<file path="src/rtl/net_pkg.sv">
// Shared select codes, arbiter state type and index-to-select mapping for the
// three-port channel arbiter.
package net_pkg;

  localparam logic [1:0] SEL_P0   = 2'b10;
  localparam logic [1:0] SEL_P1   = 2'b01;
  localparam logic [1:0] SEL_P2   = 2'b00;
  localparam logic [1:0] SEL_NONE = 2'b11;

  typedef enum logic {
    IDLE,
    OWN
  } arb_state_e;

  function automatic logic [1:0] idx_to_sel(input logic [1:0] idx);
    logic [1:0] sel;
    unique case (idx)
      2'd0:    sel = SEL_P0;
      2'd1:    sel = SEL_P1;
      2'd2:    sel = SEL_P2;
      default: sel = SEL_NONE;
    endcase
    return sel;
  endfunction

endpackage

</file>
<file path="src/rtl/rr_pick.sv">
// Combinational round-robin search over three requesters, starting just after
// the last owner and wrapping back to it.
module rr_pick (
  input  logic [2:0] req_i,
  input  logic [1:0] last_i,
  output logic       found_o,
  output logic [1:0] idx_o
);

  logic [1:0] ord [3];

  always_comb begin
    unique case (last_i)
      2'd0:    ord = '{2'd1, 2'd2, 2'd0};
      2'd1:    ord = '{2'd2, 2'd0, 2'd1};
      default: ord = '{2'd0, 2'd1, 2'd2};
    endcase
  end

  always_comb begin
    found_o = 1'b0;
    idx_o   = 2'd0;
    for (int k = 0; k < 3; k++) begin
      if (!found_o && req_i[ord[k]]) begin
        found_o = 1'b1;
        idx_o   = ord[k];
      end
    end
  end

endmodule

</file>
<file path="src/rtl/net_arbiter.sv">
// Round-robin arbiter for one shared channel: grants only requesting ports,
// holds while the owner requests, and bounds tenure to MAX_HOLD under contention.
module net_arbiter
  import net_pkg::*;
#(
  parameter int unsigned MAX_HOLD = 4
) (
  input  logic       clk,
  input  logic       reset,
  input  logic [2:0] req,
  output logic [2:0] gnt,
  output logic [1:0] s,
  output logic       busy
);

  localparam logic [3:0] MaxHold = 4'(MAX_HOLD);

  arb_state_e state_q, state_d;
  logic [2:0] gnt_q, gnt_d;
  logic [1:0] s_q, s_d;
  logic       busy_q, busy_d;
  logic [1:0] last_q, last_d;
  logic [3:0] hold_q, hold_d;

  logic [2:0] owner_mask;
  logic [2:0] pick_mask;
  logic       found;
  logic [1:0] win;
  logic       grant_new;

  // While owning, last_q is the owner; exclude it so handoffs go to someone else.
  assign owner_mask = (state_q == OWN) ? (3'b001 << last_q) : 3'b000;
  assign pick_mask  = req & ~owner_mask;

  rr_pick u_rr_pick (
    .req_i   (pick_mask),
    .last_i  (last_q),
    .found_o (found),
    .idx_o   (win)
  );

  always_comb begin
    state_d   = state_q;
    last_d    = last_q;
    hold_d    = hold_q;
    grant_new = 1'b0;

    unique case (state_q)
      IDLE: begin
        if (found) grant_new = 1'b1;
      end
      OWN: begin
        if (!req[last_q] || (hold_q == MaxHold && found)) begin
          if (found) begin
            grant_new = 1'b1;
          end else begin
            state_d = IDLE;
            hold_d  = 4'd0;
          end
        end else if (hold_q != MaxHold) begin
          hold_d = hold_q + 4'd1;
        end
      end
      default: state_d = IDLE;
    endcase

    if (grant_new) begin
      state_d = OWN;
      last_d  = win;
      hold_d  = 4'd1;
    end

    gnt_d  = (state_d == OWN) ? (3'b001 << last_d) : 3'b000;
    s_d    = (state_d == OWN) ? idx_to_sel(last_d) : SEL_NONE;
    busy_d = (state_d == OWN);
  end

  always_ff @(posedge clk) begin
    if (reset) begin
      state_q <= IDLE;
      gnt_q   <= 3'b000;
      s_q     <= SEL_NONE;
      busy_q  <= 1'b0;
      last_q  <= 2'd2;
      hold_q  <= 4'd0;
    end else begin
      state_q <= state_d;
      gnt_q   <= gnt_d;
      s_q     <= s_d;
      busy_q  <= busy_d;
      last_q  <= last_d;
      hold_q  <= hold_d;
    end
  end

  assign gnt  = gnt_q;
  assign s    = s_q;
  assign busy = busy_q;

endmodule

</file>
<file path="config.mk">
export PLATFORM = ihp-sg13g2
export DESIGN_NAME = net_arbiter
export DESIGN_NICKNAME = d
export VERILOG_FILES = /design/src/rtl/net_pkg.sv /design/src/rtl/rr_pick.sv /design/src/rtl/net_arbiter.sv
export SDC_FILE = /design/constraint.sdc
export NUM_CORES = 1
export LEC_CHECK = 0
export BUFFER_PORTS_ARGS = -buffer_cell sg13g2_buf_2
export CAP_MARGIN = 20
export CORE_AREA = 17 17 80 83
export DETAILED_ROUTE_END_ITERATION = 8
export DIE_AREA = 0 0 97 100
export MAX_ROUTING_LAYER = Metal4
export SKIP_LAST_GASP = 1
export SYNTH_ARGS = -nofsm -noshare
export SYNTH_HDL_FRONTEND = slang
export SYNTH_HIERARCHICAL = 1
export SYNTH_SLANG_ARGS = --single-unit
</file>
<file path="constraint.sdc">
create_clock -name clk -period 2.4 [get_ports clk]
set_input_delay 0.36 -clock clk [delete_from_list [all_inputs] [get_ports clk]]
set_output_delay 0.36 -clock clk [all_outputs]
set_load 0.03 [all_outputs]
</file>
<file path="ihp-sg13g2_excerpts/config.mk">
# Excerpt of ihp-sg13g2/config.mk
# The design's config.mk overrides what is set with ?=.
export DONT_USE_CELLS += \
sg13g2_lgcp_1 \
sg13g2_sighold \
sg13g2_slgcp_1 \
sg13g2_dfrbp_2
export CORE_MARGIN ?= 17.5
export PLACE_DENSITY ?= 0.65
export MIN_ROUTING_LAYER    ?= Metal2
export MAX_ROUTING_LAYER    ?= Metal5
</file>
<file path="ihp-sg13g2_excerpts/tech.lef">
# Excerpt of ihp-sg13g2/lef/sg13g2_tech.lef
LAYER Metal1
  TYPE ROUTING ;
  DIRECTION HORIZONTAL ;
  PITCH 0.42 ;
  WIDTH 0.16 ;
END Metal1
LAYER Metal2
  TYPE ROUTING ;
  DIRECTION VERTICAL ;
  PITCH 0.48 ;
  WIDTH 0.20 ;
END Metal2
LAYER Metal3
  TYPE ROUTING ;
  DIRECTION HORIZONTAL ;
  PITCH 0.42 ;
  WIDTH 0.20 ;
END Metal3
LAYER Metal4
  TYPE ROUTING ;
  DIRECTION VERTICAL ;
  PITCH 0.48 ;
  WIDTH 0.20 ;
END Metal4
LAYER Metal5
  TYPE ROUTING ;
  DIRECTION HORIZONTAL ;
  PITCH 0.42 ;
  WIDTH 0.20 ;
END Metal5
# Excerpt of ihp-sg13g2/lef/sg13g2_stdcell.lef
SITE CoreSite
  CLASS CORE ;
  SIZE 0.48 BY 3.78 ;
END CoreSite
</file>
<file path="ihp-sg13g2_excerpts/setRC.tcl">
# Excerpt of ihp-sg13g2/setRC.tcl
# Resistance in kohm and capacitance in pF, per um of wire. Final timing uses extracted values instead.
set_layer_rc -layer Metal2 -resistance 2.53519E-03 -capacitance 1.69121E-04
set_layer_rc -layer Metal3 -resistance 1.54329E-03 -capacitance 1.82832E-04
set_layer_rc -layer Metal4 -resistance 6.31424E-04 -capacitance 1.66454E-04
set_layer_rc -layer Metal5 -resistance 6.84051E-04 -capacitance 8.57431E-05
set_wire_rc -signal -resistance 2.07259E-03 -capacitance 1.73072E-04
set_wire_rc -clock -resistance 2.48603E-03 -capacitance 1.44812E-04
</file>
<file path="ihp-sg13g2_excerpts/cells.lib">
/* An excerpt, not the whole library; the values are those that the flow read. Cells: for some kinds
   of gate, the type with the most instances after synthesis of the first run. Some cells of the
   worst setup path after layout of the first run are included. Delay tables are given for some arcs
   of that path, cut to the rows and columns near its slews and loads. Where several tables fit an
   arc's edges, the slowest sets its delay; tables that set no delay on this path are left out.
   Everything else is left out. */
/* ihp-sg13g2/lib/sg13g2_stdcell_typ_1p20V_25C.lib */
library (sg13g2_stdcell_typ_1p20V_25C) {
  delay_model : table_lookup;
  capacitive_load_unit (1,pf);
  leakage_power_unit : "1pW";
  time_unit : "1ns";
  voltage_unit : "1V";
  nom_temperature : 25;
  nom_voltage : 1.2;
  operating_conditions (sg13g2_stdcell_typ_1p20V_25C) {
    process : 1;
    temperature : 25;
    voltage : 1.2;
  }
  lu_table_template (TIMING_DELAY_7x7ds1) {
    variable_1 : input_net_transition;
    variable_2 : total_output_net_capacitance;
  }
  cell (sg13g2_a21o_1) {
    area : 12.7008;
    pin (X) {
      direction : "output";
      function : "((A1*A2)+B1)";
      timing () {
        related_pin : "B1";
        timing_sense : positive_unate;
        timing_type : combinational;
        when : "(A1 * !A2)";
        cell_fall (TIMING_DELAY_7x7ds1) {
          index_1 ("0.0186, 0.0966, 0.174");
          index_2 ("0.001, 0.0234, 0.039");
          values ( \
            "0.0901402, 0.154753, 0.190701", \
            "0.12255, 0.187535, 0.223801", \
            "0.146158, 0.212662, 0.249121" \
          );
        }
      }
    }
    pin (A1) {
      direction : "input";
      capacitance : 0.00271758;
    }
    pin (A2) {
      direction : "input";
      capacitance : 0.00280734;
    }
    pin (B1) {
      direction : "input";
      capacitance : 0.00263163;
    }
  }
  cell (sg13g2_a21oi_1) {
    area : 9.072;
    cell_leakage_power : 114.477;
    pin (Y) {
      direction : "output";
      function : "!((A1*A2)+B1)";
    }
    pin (A1) {
      direction : "input";
      capacitance : 0.00301392;
    }
    pin (A2) {
      direction : "input";
      capacitance : 0.00304949;
    }
    pin (B1) {
      direction : "input";
      capacitance : 0.00287829;
    }
  }
  cell (sg13g2_and2_1) {
    area : 9.072;
    cell_leakage_power : 137.61;
    pin (X) {
      direction : "output";
      function : "(A*B)";
      timing () {
        related_pin : "B";
        timing_sense : positive_unate;
        timing_type : combinational;
        cell_rise (TIMING_DELAY_7x7ds1) {
          index_1 ("0.0186, 0.0966, 0.174, 0.3294");
          index_2 ("0.001, 0.0234, 0.039");
          values ( \
            "0.0708644, 0.139707, 0.183297", \
            "0.101782, 0.171414, 0.21506", \
            "0.12286, 0.19369, 0.237393", \
            "0.153264, 0.226618, 0.270243" \
          );
        }
      }
    }
    pin (A) {
      direction : "input";
      capacitance : 0.00254256;
    }
    pin (B) {
      direction : "input";
      capacitance : 0.00253612;
    }
  }
  cell (sg13g2_buf_1) {
    area : 7.2576;
    pin (X) {
      direction : "output";
      function : "A";
      timing () {
        related_pin : "A";
        timing_sense : positive_unate;
        timing_type : combinational;
        cell_rise (TIMING_DELAY_7x7ds1) {
          index_1 ("0.0186, 0.0966, 0.174");
          index_2 ("0.001, 0.0234, 0.039");
          values ( \
            "0.0497009, 0.115315, 0.158891", \
            "0.0829743, 0.149228, 0.192875", \
            "0.103788, 0.170779, 0.214343" \
          );
        }
      }
    }
    pin (A) {
      direction : "input";
      capacitance : 0.00226339;
    }
  }
  cell (sg13g2_dfrbpq_1) {
    area : 48.9888;
    cell_leakage_power : 510.516;
    pin (Q) {
      direction : "output";
      function : "IQ";
      timing () {
        related_pin : "CLK";
        timing_sense : non_unate;
        timing_type : rising_edge;
        cell_rise (TIMING_DELAY_7x7ds1) {
          index_1 ("0.0186, 0.0966");
          index_2 ("0.001, 0.0234");
          values ( \
            "0.156312, 0.221556", \
            "0.193883, 0.259702" \
          );
        }
      }
    }
    pin (CLK) {
      direction : "input";
      capacitance : 0.00276968;
    }
    pin (D) {
      direction : "input";
      capacitance : 0.00141962;
    }
    pin (RESET_B) {
      direction : "input";
      capacitance : 0.00508666;
    }
    ff (IQ,IQN) {
      clear : "RESET_B'";
      clocked_on : "CLK";
      next_state : "D";
    }
  }
  cell (sg13g2_nand2_1) {
    area : 7.2576;
    pin (Y) {
      direction : "output";
      function : "!(A*B)";
      timing () {
        related_pin : "B";
        timing_sense : negative_unate;
        timing_type : combinational;
        cell_fall (TIMING_DELAY_7x7ds1) {
          index_1 ("0.0186, 0.0966, 0.174");
          index_2 ("0.001, 0.0234, 0.039");
          values ( \
            "0.0350609, 0.128175, 0.191859", \
            "0.0596944, 0.16506, 0.229528", \
            "0.0739712, 0.196359, 0.264002" \
          );
        }
      }
    }
    pin (A) {
      direction : "input";
      capacitance : 0.00288593;
    }
    pin (B) {
      direction : "input";
      capacitance : 0.00297812;
    }
  }
  cell (sg13g2_nor2b_1) {
    area : 9.072;
    cell_leakage_power : 130.258;
    pin (Y) {
      direction : "output";
      function : "!(A+!B_N)";
      timing () {
        related_pin : "B_N";
        timing_sense : positive_unate;
        timing_type : combinational;
        cell_rise (TIMING_DELAY_7x7ds1) {
          index_1 ("0.0186, 0.0966");
          index_2 ("0.001, 0.0234, 0.039");
          values ( \
            "0.0718906, 0.203199, 0.292994", \
            "0.105429, 0.236985, 0.327056" \
          );
        }
      }
    }
    pin (A) {
      direction : "input";
      capacitance : 0.00292348;
    }
    pin (B_N) {
      direction : "input";
      capacitance : 0.00226593;
    }
  }
  cell (sg13g2_o21ai_1) {
    area : 9.072;
    cell_leakage_power : 126.64;
    pin (Y) {
      direction : "output";
      function : "!((A1+A2)*B1)";
      timing () {
        related_pin : "A2";
        timing_sense : negative_unate;
        timing_type : combinational;
        cell_rise (TIMING_DELAY_7x7ds1) {
          index_1 ("0.0186, 0.0966, 0.174");
          index_2 ("0.001, 0.0234");
          values ( \
            "0.0584838, 0.216364", \
            "0.0878974, 0.251992", \
            "0.108542, 0.286795" \
          );
        }
      }
    }
    pin (A1) {
      direction : "input";
      capacitance : 0.00337155;
    }
    pin (A2) {
      direction : "input";
      capacitance : 0.0033406;
    }
    pin (B1) {
      direction : "input";
      capacitance : 0.00320963;
    }
  }
}
</file>
# ---- Yosys cells after proc, flatten, opt, wreduce, memory -nomap -nowiden
# Cells that the tools add are included.
dict set report classes {
  shift 2
  muxes 29
  add_sub_neg 1
  n_reduce_logical 16
  bitwise_logic 4
  n_eq_ne 7
  magnitude_cmp 4
}
# cell n
set op_table {}
lappend op_table {{$mux W1} 14}
lappend op_table {{$lt A2 B3 Y1 const B} 4}
lappend op_table {{$mux W4} 3}
lappend op_table {{$pmux W6 S2} 1}
lappend op_table {{$bmux W1 S2} 4}
lappend op_table {{$mux W2} 4}
lappend op_table {{$pmux W2 S3} 1}
lappend op_table {{$reduce_and A3 Y1} 2}
lappend op_table {{$shl A1 B2 Y3 const A} 2}
lappend op_table {{$add A4 B1 Y4 const B} 1}
lappend op_table {{$eq A2 B1 Y1 const B} 2}
lappend op_table {{$eq A4 B3 Y1 const B} 1}
lappend op_table {{$logic_not A2 Y1} 2}
lappend op_table {{$ne A4 B3 Y1 const B} 1}
lappend op_table {{$reduce_bool A2 Y1} 2}
lappend op_table {{$reduce_or A2 Y1} 2}
lappend op_table {{$and A3 B3 Y3} 1}
lappend op_table {{$logic_and A1 B1 Y1} 3}
lappend op_table {{$logic_not A1 Y1} 3}
lappend op_table {{$mux W3} 1}
lappend op_table {{$ne A3 B3 Y1 const B} 1}
lappend op_table {{$not A3 Y3} 1}
lappend op_table {{$reduce_bool A3 Y1} 1}
lappend op_table {{$eq A2 B2 Y1 const B} 1}
lappend op_table {{other kinds (4)} 5}
dict set report word_totals {
  out_inout_bits 6
  regBits 12
  input_bits 5
  wordCells 69
}

# ---- Longest topological paths before layout
# Gate-level depths: netlist of the first run.
dict set report depth {
  ltp_word 20
  depth_mapped 10
  ltp_nobuf 10
}

# ---- Cells and area by module
# The synthesis of the first run kept the hierarchy.
# mod instances seq_area_each_um2 cells_each area_each_um2
set modules_own_cells {}
lappend modules_own_cells {net_arbiter 1 587.9 77 1222.9}
lappend modules_own_cells {rr_pick 1 0.0 9 83.5}

# ---- Least setup slack after synthesis of the first run
# OpenSTA, ideal clock, no wires.
dict set report synth_path {
  path_kind {reg2reg}
  start {reg, netlist name busy}
  end {reg gnt_q[1] (netlist: gnt[1])}
  setup_ps 117
  slack_ps 1072
  required_ps 2283
  period_less_slack_ps 1328
  arrival_time_ps 1211
  stages_incl_launch_ff 10
  n_path_buf 0
  path_cell_list {dfrbpq_1 -> nand2b_1 -> o21ai_1 -> inv_1 -> or2_1 -> or2_2 -> inv_1 -> a21oi_1 -> a221oi_1 -> and2_1}
}
# element line
set synth_lines {}
lappend synth_lines {{to (signal assigned)} net_arbiter.sv:88} ;# gnt_q <= gnt_d;
lappend synth_lines {{to (decl)} net_arbiter.sv:19} ;# logic [2:0] gnt_q, gnt_d;

# ---- Final worst setup path of the first run
dict set report layout_path {
  start {reg last_q[1]}
  end {reg gnt_q[1] (netlist: gnt[1])}
}
dict set report layout_between {
  elab_cells_between_ends 38
  classes_between {1 x eq/ne; 2 x shift; 23 x mux; 3 x bitwise; 9 x reduce/logical}
}
# element line
set layout_lines {}
lappend layout_lines {{from (decl)} net_arbiter.sv:22} ;# logic [1:0] last_q, last_d;
lappend layout_lines {{from (signal assigned)} net_arbiter.sv:91} ;# last_q <= last_d;
lappend layout_lines {{$shl A1 B2 Y3 (*)} net_arbiter.sv:32} ;# assign owner_mask = (state_q == OWN) ? (3'b001 << last_q) : 3'b000;
lappend layout_lines {{$mux W3 (*)} net_arbiter.sv:32}
lappend layout_lines {{$not A3 Y3 (*)} net_arbiter.sv:33} ;# assign pick_mask = req & ~owner_mask;
lappend layout_lines {{$and A3 B3 Y3 (*)} net_arbiter.sv:33}
lappend layout_lines {{named net pick_mask[2]} net_arbiter.sv:26} ;# logic [2:0] pick_mask;
lappend layout_lines {{$bmux W1 S2} rr_pick.sv:24} ;# if (!found_o && req_i[ord[k]]) begin
lappend layout_lines {{$mux W1 (implied by the code)} rr_pick.sv:24}
lappend layout_lines {{$mux W1} rr_pick.sv:24}
lappend layout_lines {{$logic_not A1 Y1} rr_pick.sv:24}
lappend layout_lines {{$logic_and A1 B1 Y1} rr_pick.sv:24}
lappend layout_lines {{$mux W1} rr_pick.sv:24}
lappend layout_lines {{$logic_not A1 Y1} rr_pick.sv:24}
lappend layout_lines {{$logic_and A1 B1 Y1} rr_pick.sv:24}
lappend layout_lines {{$mux W2 (*)} rr_pick.sv:24}
lappend layout_lines {{named net win[0]} net_arbiter.sv:28} ;# logic [1:0] win;
lappend layout_lines {{$mux W2 (*)} net_arbiter.sv:67} ;# if (grant_new) begin
lappend layout_lines {{$shl A1 B2 Y3 (*)} net_arbiter.sv:73} ;# gnt_d = (state_d == OWN) ? (3'b001 << last_d) : 3'b000;
# The timed path passes the listed nets; every way through them passes the cells marked *. The select of a mux whose other input is x is not followed.
# A chain may end at the register's enable or synchronous reset.

# ---- Use of the excerpt's cells after synthesis of the first run
# cell_type n area_um2
set synth_cells_by_type {}
lappend synth_cells_by_type {dfrbpq_1 12 587.9}
lappend synth_cells_by_type {a21oi_1 11 99.8}
lappend synth_cells_by_type {and2_1 8 72.6}
lappend synth_cells_by_type {nor2b_1 8 72.6}
lappend synth_cells_by_type {o21ai_1 7 63.5}
lappend synth_cells_by_type {a21o_1 5 63.5}
lappend synth_cells_by_type {nand2_1 5 36.3}
lappend synth_cells_by_type {{other types (16)} 30 310.3}
lappend synth_cells_by_type {total 86 1306.4}

# ---- Slew, load and delay along the final worst setup path of the first run
# With extracted wires. A load is pins plus wire; the timer also models wire resistance, so a delay can differ from the table's value at that load.
dict set report layout_launch {
  path_kind {reg2reg}
  launch_clk_at_ns 0.1593
}
# cell_type pins edges input_wire_delay_ns input_slew_ns fanout load_pF arc_delay_ns
set layout_path_arcs {}
lappend layout_path_arcs {dfrbpq_1 CLK->Q rise->rise 0.0000 0.0609 5 0.0224 0.2391}
lappend layout_path_arcs {buf_1 A->X rise->rise 0.0003 0.0978 5 0.0205 0.1408}
lappend layout_path_arcs {nor2b_1 B_N->Y rise->rise 0.0001 0.0913 2 0.0070 0.1386}
lappend layout_path_arcs {a21oi_1 A2->Y rise->fall 0.0001 0.0888 3 0.0097 0.1092}
lappend layout_path_arcs {nor2b_1 B_N->Y fall->fall 0.0001 0.0842 1 0.0036 0.0935}
lappend layout_path_arcs {o21ai_1 A2->Y fall->rise 0.0000 0.0334 1 0.0036 0.0822}
lappend layout_path_arcs {and2_1 B->X rise->rise 0.0000 0.0724 2 0.0083 0.1148}
lappend layout_path_arcs {nand2_1 B->Y rise->fall 0.0001 0.0465 1 0.0035 0.0546}
lappend layout_path_arcs {a21o_1 B1->X fall->fall 0.0000 0.0391 3 0.0097 0.1237}
lappend layout_path_arcs {a221oi_1 B2->Y fall->rise 0.0001 0.0460 2 0.0104 0.2014}
lappend layout_path_arcs {and2_1 B->X rise->rise 0.0001 0.1914 1 0.0033 0.1337}
dict set report layout_capture {
  arrival_time_ns 1.5919
  required_ns 2.4485
  slack_ns 0.8566
}

==> run summary, run 1 <==
The run finished with clean final reports. The proportion of layout cells with a drive suffix above 1 came out at 0.142. The critical path is of the flip-flop to flip-flop type. The wire length on Metal4 is roughly 2 um. For this run, the slowest stage of the critical path takes between 0.2 and 0.25 ns. The floorplan die area came out at 0.00970 mm^2.

The max-capacitance violation count came out at 0. The global routing usage summed across all routing layers came out at 0.0470. The diode insertion count for antenna repair is 0. The number of vias per cell after detailed routing is approximately 5.7. The per-cell routed wire length came out at 18.8 um. The maximum operating frequency came out at around 650 MHz. The clock-pin slew on the worst setup and hold paths came out at ~0.06 ns. The global route total overflow is 0. The cell area after synthesis is about 0.0013 mm^2. The multi-input logic area came out at a little under 700 um^2. Summing internal, switching and leakage power gives 448 uW. The final weighted congestion in routability-driven placement is slightly below 0.6. The global-route wire length before repair is between 3 and 4 mm. The final setup violation count came out at 0. Buffers inserted to repair hold after CTS numbered 0. The worst min-delay path category is flip-flop to flip-flop.

The inserted tap cell count is 0. The number of cells produced by synthesis came out at 86. The worst-margin pin slew is 0.225 ns.

The placed wire-length estimate came out at around 1.7 mm. The cell chosen for the clock root is buf_2. Entering global routing, the biggest net connects 9 pins. The CTS H-tree depth is 1. The overall via count from detail_route is ~640. In this run the worst path has a maximum fanout of 5. The layout overhead on the synthesized area is 16.8%. The detailed router finished its first iteration with between 50 and 60 violations. The worst-case headroom to the max-slew limit is 0.910. The number of nets in the finished design came out at 120.

The arrival time at the worst endpoint came out at about 1.6 ns. The worst clock skew came out at between 0.003 and 0.004 ns. The port buffer count is 10.

The final max-slew violation count is 0. The max-fanout violation count came out at 0. Setup repair after global routing left no endpoint under its margin. For this design, the slowest cell found on the critical path is dfrbpq_1. Measured along the x axis, the die boundary spans about 97 um.

The Metal2 routed wirelength after detailed routing is roughly 1.2 mm. Subtracting the final worst setup slack from the clock period gives roughly 1.5 ns. The synthesized area divided by synthesized cell count came out at between 15 and 20 um^2.

The routed wire length is ~2.1 mm. The top-level port count is 11. The nature of the critical path startpoint is a flip-flop. The number of gates resized after cts is 0.

The detailed-routed wire length on Metal3 is roughly 930 um. The worst path required time is between 2 and 2.5 ns. In this run the vertical extent of the chip is ~100 um. The flip-flop and latch count after synthesis is 12.

The CTS tree is built. The fraction of the cycle the final worst path needs came out at 0.643. After floorplanning, the core was sized to cover about 0.0038 mm^2. The area used by sequential logic in the layout is ~590 um^2. The initial antenna violation count came out at 0. The number of nets with antenna violations after detailed routing came out at 0. The total CTS buffers came out at 3. Summed over all cells, the static leakage comes to between 0.1 and 0.15 uW. After synthesis, the netlist uses 23 different library cells.

The area share of the largest cell type after synthesis is 0.450. The number of synthesis warnings is 4. The biggest area consumer among synthesized cells is dfrbpq_1. The power density over the cells came out at around 290 mW/mm^2. Once the clock tree was built, the setup fixing pass inserted 0 buffers. The number of fill cells came out at about 250. The clock reaches the later pin of the worst-skew pair after between 0.15 and 0.2 ns. The first detailed-routing pass took 4 iterations. The total negative slack for setup checks is 0 ns. The sequential element share of the synthesized area came out at 0.450. The count of unresolved DRC violations after routing came out at 0. For this configuration, the core starts out at a cell density of 0.346. The endpoint class of the critical path is a flip-flop. The final hold violation count came out at 0.

Traced cell by cell, the critical path runs through buf_1 > nor2b_1 > a21oi_1 > nor2b_1 > o21ai_1 > and2_1 > nand2_1 > a21o_1 > a221oi_1 > and2_1. The number of sinks driven by the clock tree is 12. The maximum clock path buffer count is 2. Row generation in the floorplan step produced 16 rows. Sorting the synthesized cells by area gives the leading types as dfrbpq_1, a21oi_1, and2_1, nor2b_1, a21o_1. The via count of the first global-routing pass came out at 650. The peak ir drop on the vdd network came out at about 1900 uV.
[area by class of cell]
cell class	count	area share
timing repair buffer	13	0.0737
inverter	4	0.0143
multi-input combinational	69	0.452
tie	12	0.0571
clock buffer	3	0.0178
sequential	12	0.385
[registers in the layout (all words and copies together) (netlist names)]
| register | cells |
|---|---|
| gnt | 3 |
| hold_q | 4 |
| busy | 1 |
| last_q | 2 |
| s | 2 |
[worst max-delay path: cells and delay by family, from the launching register on]
kind,cells,cell delay [ns]
DFF,1,0.24
AOI/OAI and AO/OA,4,0.51
buffers and inverters,1,0.14
and+or+nand+nor,5,0.52
[where the power goes]
group	total (uW)	internal (uW)	switching [uW]
clock network	62.2	25.0	37.1
registers	295	287	8.53
logic	90.8	38.1	52.7
[per-stage QoR]
step,std cells,cell area (um^2),hold WS [ns],setup WS [ns],util
2_1_floorplan,97,1390,0.285,1.07,-
3_3_place_gp,110,1500,0.302,0.952,0.397
3_5_place_dp,110,1500,0.320,0.896,0.397
4_1_cts,113,1530,0.340,0.862,0.404
5_1_grt,113,1530,0.348,0.712,0.404
6_report,113,1530,0.338,0.857,0.404
[cell usage after synthesis]
| cell type | count |
|---|---|
| dfrbpq_1 | 12 |
| a21oi_1 | 11 |
| and2_1 | 8 |
| nor2b_1 | 8 |
| o21ai_1 | 7 |
| nor2_1 | 6 |
| a21o_1 | 5 |
| nand2_1 | 5 |
| inv_1 | 4 |
| a221oi_1 | 3 |
| or3_1 | 3 |
| nand2b_1 | 2 |
| or2_1 | 2 |
| a21oi_2 | 1 |
| and3_1 | 1 |
| mux2_1 | 1 |
| mux2_2 | 1 |
| nand3_1 | 1 |
| nand3b_1 | 1 |
| nand4_1 | 1 |
| nor4_1 | 1 |
| or2_2 | 1 |
| tiehi | 1 |
[metal layers]
layer   up-vias  GRT usage  share of wire
Metal1      357          -              -
Metal2      280     0.0863           0.56
Metal3        2     0.0524           0.44
Metal4        0          0        0.00094
Metal5        -          -              0
[path summary, 6_finish.rpt]
check,start,endpoint,slack [ns],depth (start not counted)
worst min-delay path,hold_q[3],hold_q[3],0.34,2
worst min register to register,hold_q[3],hold_q[3],0.34,2
worst max-delay path,last_q[1],gnt[1],0.86,10
worst max register to register,last_q[1],gnt[1],0.86,10
[placed cells by master, fill, tap and decap left out]
| cell | Yosys | routed |
|---|---|---|
| or2_2 | 1 | 1 |
| nor4_1 | 1 | 1 |
| mux2_2 | 1 | 1 |
| a221oi_1 | 3 | 3 |
| dfrbpq_1 | 12 | 12 |
| nand4_1 | 1 | 1 |
| nand3b_1 | 1 | 1 |
| nand2b_1 | 2 | 2 |
| buf_1 | 0 | 3 |
| mux2_1 | 1 | 1 |
| a21oi_1 | 11 | 11 |
| or3_1 | 3 | 3 |
| nand3_1 | 1 | 1 |
| and2_1 | 8 | 8 |
| nor2b_1 | 8 | 8 |
| nand2_1 | 5 | 5 |
| or2_1 | 2 | 2 |
| inv_1 | 4 | 4 |
| a21oi_2 | 1 | 1 |
| and3_1 | 1 | 1 |
| tiehi | 1 | 12 |
| nor2_1 | 6 | 6 |
| a21o_1 | 5 | 5 |
| buf_2 | 0 | 13 |
| o21ai_1 | 7 | 7 |
[logic make-up after synthesis]
kind of cell,after synthesis,share of synthesized area
multiplexers,2,0.0292
AO/OA/AOI/OAI,27,0.218
buffers and inverters,4,0.0167
other,1,0.00556
flip-flops,12,0.450
AND/OR/NAND/NOR,40,0.281
Power figures use the tool's default switching activity.
==> run 2: changes to the inputs <==
==> constraint.sdc (replaced) <==
create_clock -name clk -period 1.5 [get_ports clk]
set_input_delay 0.225 -clock clk [delete_from_list [all_inputs] [get_ports clk]]
set_output_delay 0.225 -clock clk [all_outputs]
set_load 0.03 [all_outputs]
==> run summary, run 2 (same netlist as run 1, synthesis figures left out) <==
The detailed-routing iteration count for the pre-antenna-repair pass is 4 (unchanged). The global route total overflow came out at 0 (unchanged). The standard-cell row count was 16 (unchanged). The port buffer count came to 10 (unchanged). The worst-case setup margin in the final layout is 0.125 ns (-0.732 ns). The filler-free cell count of the finished design was 114 (+0.88%). The proportion of layout cells with a drive suffix above 1 is 0.167 (+0.0251).

The routed wire length is 2.26 mm (+6.5%). The worst-margin pin slew is 0.231 ns (+0.00677 ns). The worst path required time came to 1.56 ns (-0.89 ns). The number of sinks driven by the clock tree was 12 (unchanged). The CTS H-tree depth came out at 1 (unchanged). The gate family responsible for the most delay along the worst path is simple AND/OR/NAND/NOR gates. The global routing usage summed across all routing layers is 0.0517 (+0.00470). The number of flip-flops in the largest register was 4 (unchanged). The peak ir drop on the vdd network is 2330 uV (+23%).

The worst setup path is of the flip-flop to flip-flop kind. The top-level port count came out at 11 (unchanged). The maximum clock path buffer count came out at 2 (unchanged). The number of DRC markers in iteration 0 came to 35 (-31%). The global-route wire length before repair came out at 3.82 mm (+6.7%). The worst-case setup slack after placement is 0.0970 ns (-0.799 ns). The final setup violation count came to 0 (unchanged). The maximum operating frequency came out at 727 MHz (+12%). The die height came to 100 um (unchanged). The clock latency on the worst-skew pair came to 0.18 ns (+0.02 ns). On the critical path, the stage with the largest delay is an instance of dfrbpq_2.

The worst hold path terminates at hold_q[0]. The arrival time at the worst endpoint came to 1.44 ns (-0.15 ns). The worst-case headroom to the max-slew limit is 0.908 (-0.00270). The detailed-routed wire length on Metal3 came out at 991 um (+7.0%). The clock period minus worst slack is 1.38 ns (-0.168 ns). The diode insertion count for antenna repair came to 0 (unchanged). The end of the worst register-to-register path is gnt[1]. The critical path goes through nor2b_1 > a21oi_1 > nor2b_1 > o21ai_1 > and2_1 > nand2_1 > a21o_1 > a221oi_1 > and2_1. The clock-pin slew on the worst setup and hold paths is 0.08 ns (+0.02 ns). The via count of the first global-routing pass came out at 660 (+1.5%).

The count of hold buffers inserted by post-cts repair is 0 (unchanged). The effective utilization at floorplan came out at 0.346 (unchanged). The initial antenna violation count is 0 (unchanged).

The Metal2 routed wirelength after detailed routing is 1.21 mm (+1.8%). The worst min-delay path category is input port to flip-flop. The utilization after layout came to 0.410 (+0.00577).

The placed wire-length estimate is 1.75 mm (+1.4%). The fraction of the cycle the final worst path needs came to 0.917 (+0.274). The inserted tap cell count came out at 0 (unchanged). The max-capacitance violation count is 0 (unchanged). The overall via count from detail_route is 653 (+2.2%). The number of buffer and inverter stages on the critical path is 0 (-1).

The power density over the cells came out at 475 mW/mm^2 (+62%). The layout overhead on the synthesized area came out at 18.5%. The highest fanout seen on the critical path came out at 7 (+2). The floorplan die area is 0.00970 mm^2 (unchanged).

The worst hold margin is 0.209 ns (-0.129 ns). The cell leakage power is 0.141 uW (-2.5%). The final max-slew violation count was 0 (unchanged). The count of unresolved DRC violations after routing came out at 0 (unchanged). The total negative slack for setup checks is 0 ns (unchanged). In the layout the commonest cells are buf_2, tiehi, a21oi_1.

The longest individual stage delay on the worst path came out at 0.24 ns (about the same). The run finished with clean final reports. The wire length on Metal4 was 54 um (+2600%). The number of cells on the worst hold path is 2 (unchanged). The area of the placeable core was 0.00377 mm^2 (unchanged). The max-fanout violation count was 0 (unchanged). Setup repair after global routing could not meet its margin everywhere. The library cell used most frequently in the layout, excluding fill and tap cells, is buf_2. The per-cell routed wire length came out at 19.8 um (+5.6%).

The horizontal die dimension came out at 97 um (unchanged). The number of nets in the finished design came out at 121 (+0.83%). The CTS tree is built. In this run the critical register-to-register path is launched from last_q[1]. The worst setup path is captured at a flip-flop. The number of nets with antenna violations after detailed routing is 0 (unchanged). The slack of the worst reg-to-reg path came out at 0.12 ns (-0.73 ns). The final hold violation count is 0 (unchanged).

The number of vias per cell after detailed routing came out at 5.73 (+1.3%). The final weighted congestion in routability-driven placement was 0.604 (+2.8%). The worst reg2reg path depth is 9 (-1). The maximum number of pins on one net before global-route repair came out at 9 (unchanged). The register with the most flip-flops is hold_q. The startpoint identified for the worst hold timing path is reset. The worst clock skew is 0.00847 ns (+0.00537 ns). The count of placed standard cells including taps came out at 110 (unchanged). The worst setup path is launched from a flip-flop.

The total CTS buffers is 3 (unchanged). The cell chosen for the clock root is buf_2.
-- run 2: cell types whose count changed in the layout (fill, tap and decap cells not counted) --
cell	delta
buf_1	+1
dfrbpq_2	+2
dfrbpq_1	-2
nor4_2	+1
nor4_1	-1
-- run 2: layout make-up --
type	count	area (um^2)
fillers	260	2230
multi-input cells	69	700
flip-flops and latches	12	591
repair buffers	14	120
tie cells	12	87.1
clock buffers	3	27.2
inverters	4	21.8
-- run 2: metrics by stage --
stage                     cell area (um^2)  total power [uW]
after CTS                             1530               736
after global routing                  1550               775
final                                 1550               736
after floorplan                       1390               584
after detailed placement              1500               626
after global placement                1500               624
-- run 2: how the worst max path moves through the flow --
| stage | from | end | slack [ns] | cells past startpoint |
|---|---|---|---|---|
| 4_1_cts | last_q[1] | gnt[1] | 0.05 | 9 |
| 3_3_place_gp | last_q[1] | gnt[1] | 0.10 | 9 |
| 2_1_floorplan | busy | gnt[1] | 0.17 | 9 |
| 5_1_grt | last_q[1] | gnt[1] | -0.02 | 9 |
| 6_report | last_q[1] | gnt[1] | 0.12 | 9 |
| 3_5_place_dp | last_q[1] | gnt[1] | 0.1 | 9 |
-- run 2: repair_timing --
action / in CTS / in global routing
setup endpoints to repair: 0 / 6
setup buffers: 0 / 1
resized for setup: 0 / 3
-- run 2: worst register-to-register path: stages, from the launching register on --
cell      delay, ns
dfrbpq_2       0.24
nor2b_1        0.13
a21oi_1        0.11
nor2b_1        0.10
o21ai_1        0.08
and2_1         0.12
nand2_1        0.06
a21o_1         0.13
a221oi_1       0.17
and2_1         0.12
-- run 2: metal layers --
layer   GRT usage  share of wire
Metal5          -              0
Metal3     0.0566           0.44
Metal2     0.0964           0.54
Metal4          0          0.024
-- run 2: where the power goes --
group	switching [uW]	total, uW	internal, uW
registers	14.2	474	459
clock network	71.6	112	40.3
logic	87.2	150	62.6
==> run 3: changes to the inputs <==
==> constraint.sdc (replaced) <==
create_clock -name clk -period 1.2 [get_ports clk]
set_input_delay 0.18 -clock clk [delete_from_list [all_inputs] [get_ports clk]]
set_output_delay 0.18 -clock clk [all_outputs]
set_load 0.03 [all_outputs]
==> run summary, run 3 (same netlist as run 1, synthesis figures left out) <==
The final hold violation count came to 0 (unchanged). The horizontal die dimension came to 97 um (unchanged). The number of flip-flops in the largest register is 4 (unchanged). The placed wire-length estimate is 1.88 mm (+7.7%). The worst-margin pin slew came to 0.190 ns (-0.0410 ns). The number of sinks driven by the clock tree came out at 12 (unchanged). The worst clock skew is 0.00570 ns (-0.00277 ns). The total CTS buffers is 3 (unchanged). The worst-case setup margin in the final layout is -0.112 ns (-0.237 ns). The most common cell after layout, fill and taps aside is buf_1. The max-capacitance violation count came out at 0 (unchanged). The overall via count from detail_route came out at 736 (+13%). The cell sitting at the root of the clock tree is a buf_2. The worst path required time was 1.26 ns (-0.30 ns). The tightest min-delay check is of the input port to flip-flop type. The clock period minus worst slack is 1.31 ns (-0.0632 ns). The proportion of layout cells with a drive suffix above 1 came out at 0.294 (+0.127). The checks that failed: setup timing. Leaving out fill and tap cells, the most frequent cells in the layout are buf_1, buf_2, tiehi.

The area of the placeable core came out at 0.00377 mm^2 (unchanged). Counting flops per register, the top entry is hold_q. The cell leakage power is 0.129 uW (-8.0%). The maximum clock path buffer count came out at 2 (unchanged).

The slack of the worst reg-to-reg path is -0.11 ns (-0.24 ns). The total negative slack for setup checks was -0.713 ns (-0.713 ns). The clock-pin slew on the worst setup and hold paths came out at 0.08 ns (about the same). The global route total overflow came out at 0 (unchanged). The global-route wire length before repair came out at 4.08 mm (+7.0%). The max-fanout violation count is 0 (unchanged). The final setup violation count came out at 9 (+9).

The die height is 100 um (unchanged). The CTS tree is built. The port buffer count came out at 10 (unchanged).

The arrival time at the worst endpoint came out at 1.37 ns (-0.07 ns). The effective utilization at floorplan was 0.346 (unchanged). The filler-free cell count of the finished design is 136 (+19%). The initial antenna violation count is 0 (unchanged).

The count of unresolved DRC violations after routing is 0 (unchanged). The run finished, with violations left. The number of nets in the finished design came out at 142 (+17%). The endpoint class of the critical path is a flip-flop.

The per-cell routed wire length was 18.3 um (-7.5%). The diode insertion count for antenna repair came out at 0 (unchanged). The worst-case headroom to the max-slew limit is 0.924 (+0.0163). The standard-cell row count came to 16 (unchanged). The number of vias per cell after detailed routing is 5.41 (-5.5%). The layout overhead on the synthesized area came out at 36.1%. The inserted tap cell count came out at 0 (unchanged). The final weighted congestion in routability-driven placement is 0.576 (-4.6%). The top-level port count was 11 (unchanged). The worst-case setup slack after placement is -0.0818 ns (-0.179 ns). The maximum number of pins on one net before global-route repair came out at 9 (unchanged). The nature of the critical path startpoint is a flip-flop. The final max-slew violation count is 0 (unchanged). The count of placed standard cells including taps came to 126 (+15%). The utilization after layout is 0.471 (+0.0611).

The fraction of the cycle the final worst path needs came out at 1.09 (+0.177). The clock latency on the worst-skew pair came out at 0.17 ns (about the same). The routed wire length was 2.49 mm (+10%).

The detailed-routing iteration count for the pre-antenna-repair pass is 4 (unchanged). Setup repair after global routing could not meet its margin everywhere. The critical path is of the flip-flop to flip-flop type. The floorplan die area is 0.00970 mm^2 (unchanged). The maximum operating frequency is 762 MHz (+4.8%).

The power density over the cells came out at 547 mW/mm^2 (+15%). The via count of the first global-routing pass came out at 714 (+8.2%). The peak ir drop on the vdd network is 3180 uV (+37%). The CTS H-tree depth is 1 (unchanged).

The number of DRC markers in iteration 0 is 79 (+130%). The highest fanout seen on the critical path is 4 (-3). The number of nets with antenna violations after detailed routing came out at 0 (unchanged). The count of hold buffers inserted by post-cts repair is 0 (unchanged). The global routing usage summed across all routing layers came to 0.0557 (+0.00407).
-- run 3: changes by cell type in the layout (fill, tap and decap cells not counted), sizes merged --
cell	change
buf	+22
-- run 3: routing by layer --
metal / global-route usage / wire (um) / vias up
Metal5: - / 0 / -
Metal2: 0.110 / 1360 / 316
Metal4: 0 / 89 / 0
Metal1: - / - / 397
Metal3: 0.0566 / 1050 / 23
-- run 3: final cells by class --
cell class / instances / area [um^2]
inverter: 4 / 23.6
fill: 249 / 2000
multi-input combinational: 69 / 762
tie: 12 / 87.1
clock buffer: 4 / 34.5
timing repair buffer: 35 / 278
sequential: 12 / 593
-- run 3: worst max-delay path, stage by stage, from the launching register on --
cell	delay, ns
dfrbpq_2	0.21
buf_1	0.07
nor2b_2	0.07
a21oi_2	0.07
nor2b_1	0.08
o21ai_1	0.09
and2_1	0.11
nand2_1	0.06
a21o_1	0.13
a221oi_1	0.19
and2_1	0.12
-- run 3: final timing paths --
check | startpoint | endpoint | depth (start not counted)
min reg2reg | hold_q[3] | hold_q[3] | 2
min | reset | hold_q[0] | 2
max | last_q[0] | gnt[1] | 10
max reg2reg | last_q[0] | gnt[1] | 10
-- run 3: metrics by stage --
step,hold WS (ns),instance area (um^2),total power [uW]
finish,0.195,1780,973
CTS,0.177,1710,959
floorplan,0.233,1410,737
detailed placement,0.307,1640,810
global placement,0.304,1640,806
global route,0.179,1780,1020
-- run 3: report_power, final --
part           total, uW  switching, uW  internal, uW
logic                238            130           108
registers            588           13.2           575
clock network        146           86.9          59.5
total                973            230           743
-- run 3: timing repair --
action | in CTS | in global routing
cloned | 0 | 0
pin swaps | 6 | 9
setup endpoints to repair | 11 | 12
setup buffers | 4 | 3
resized for setup | 5 | 12
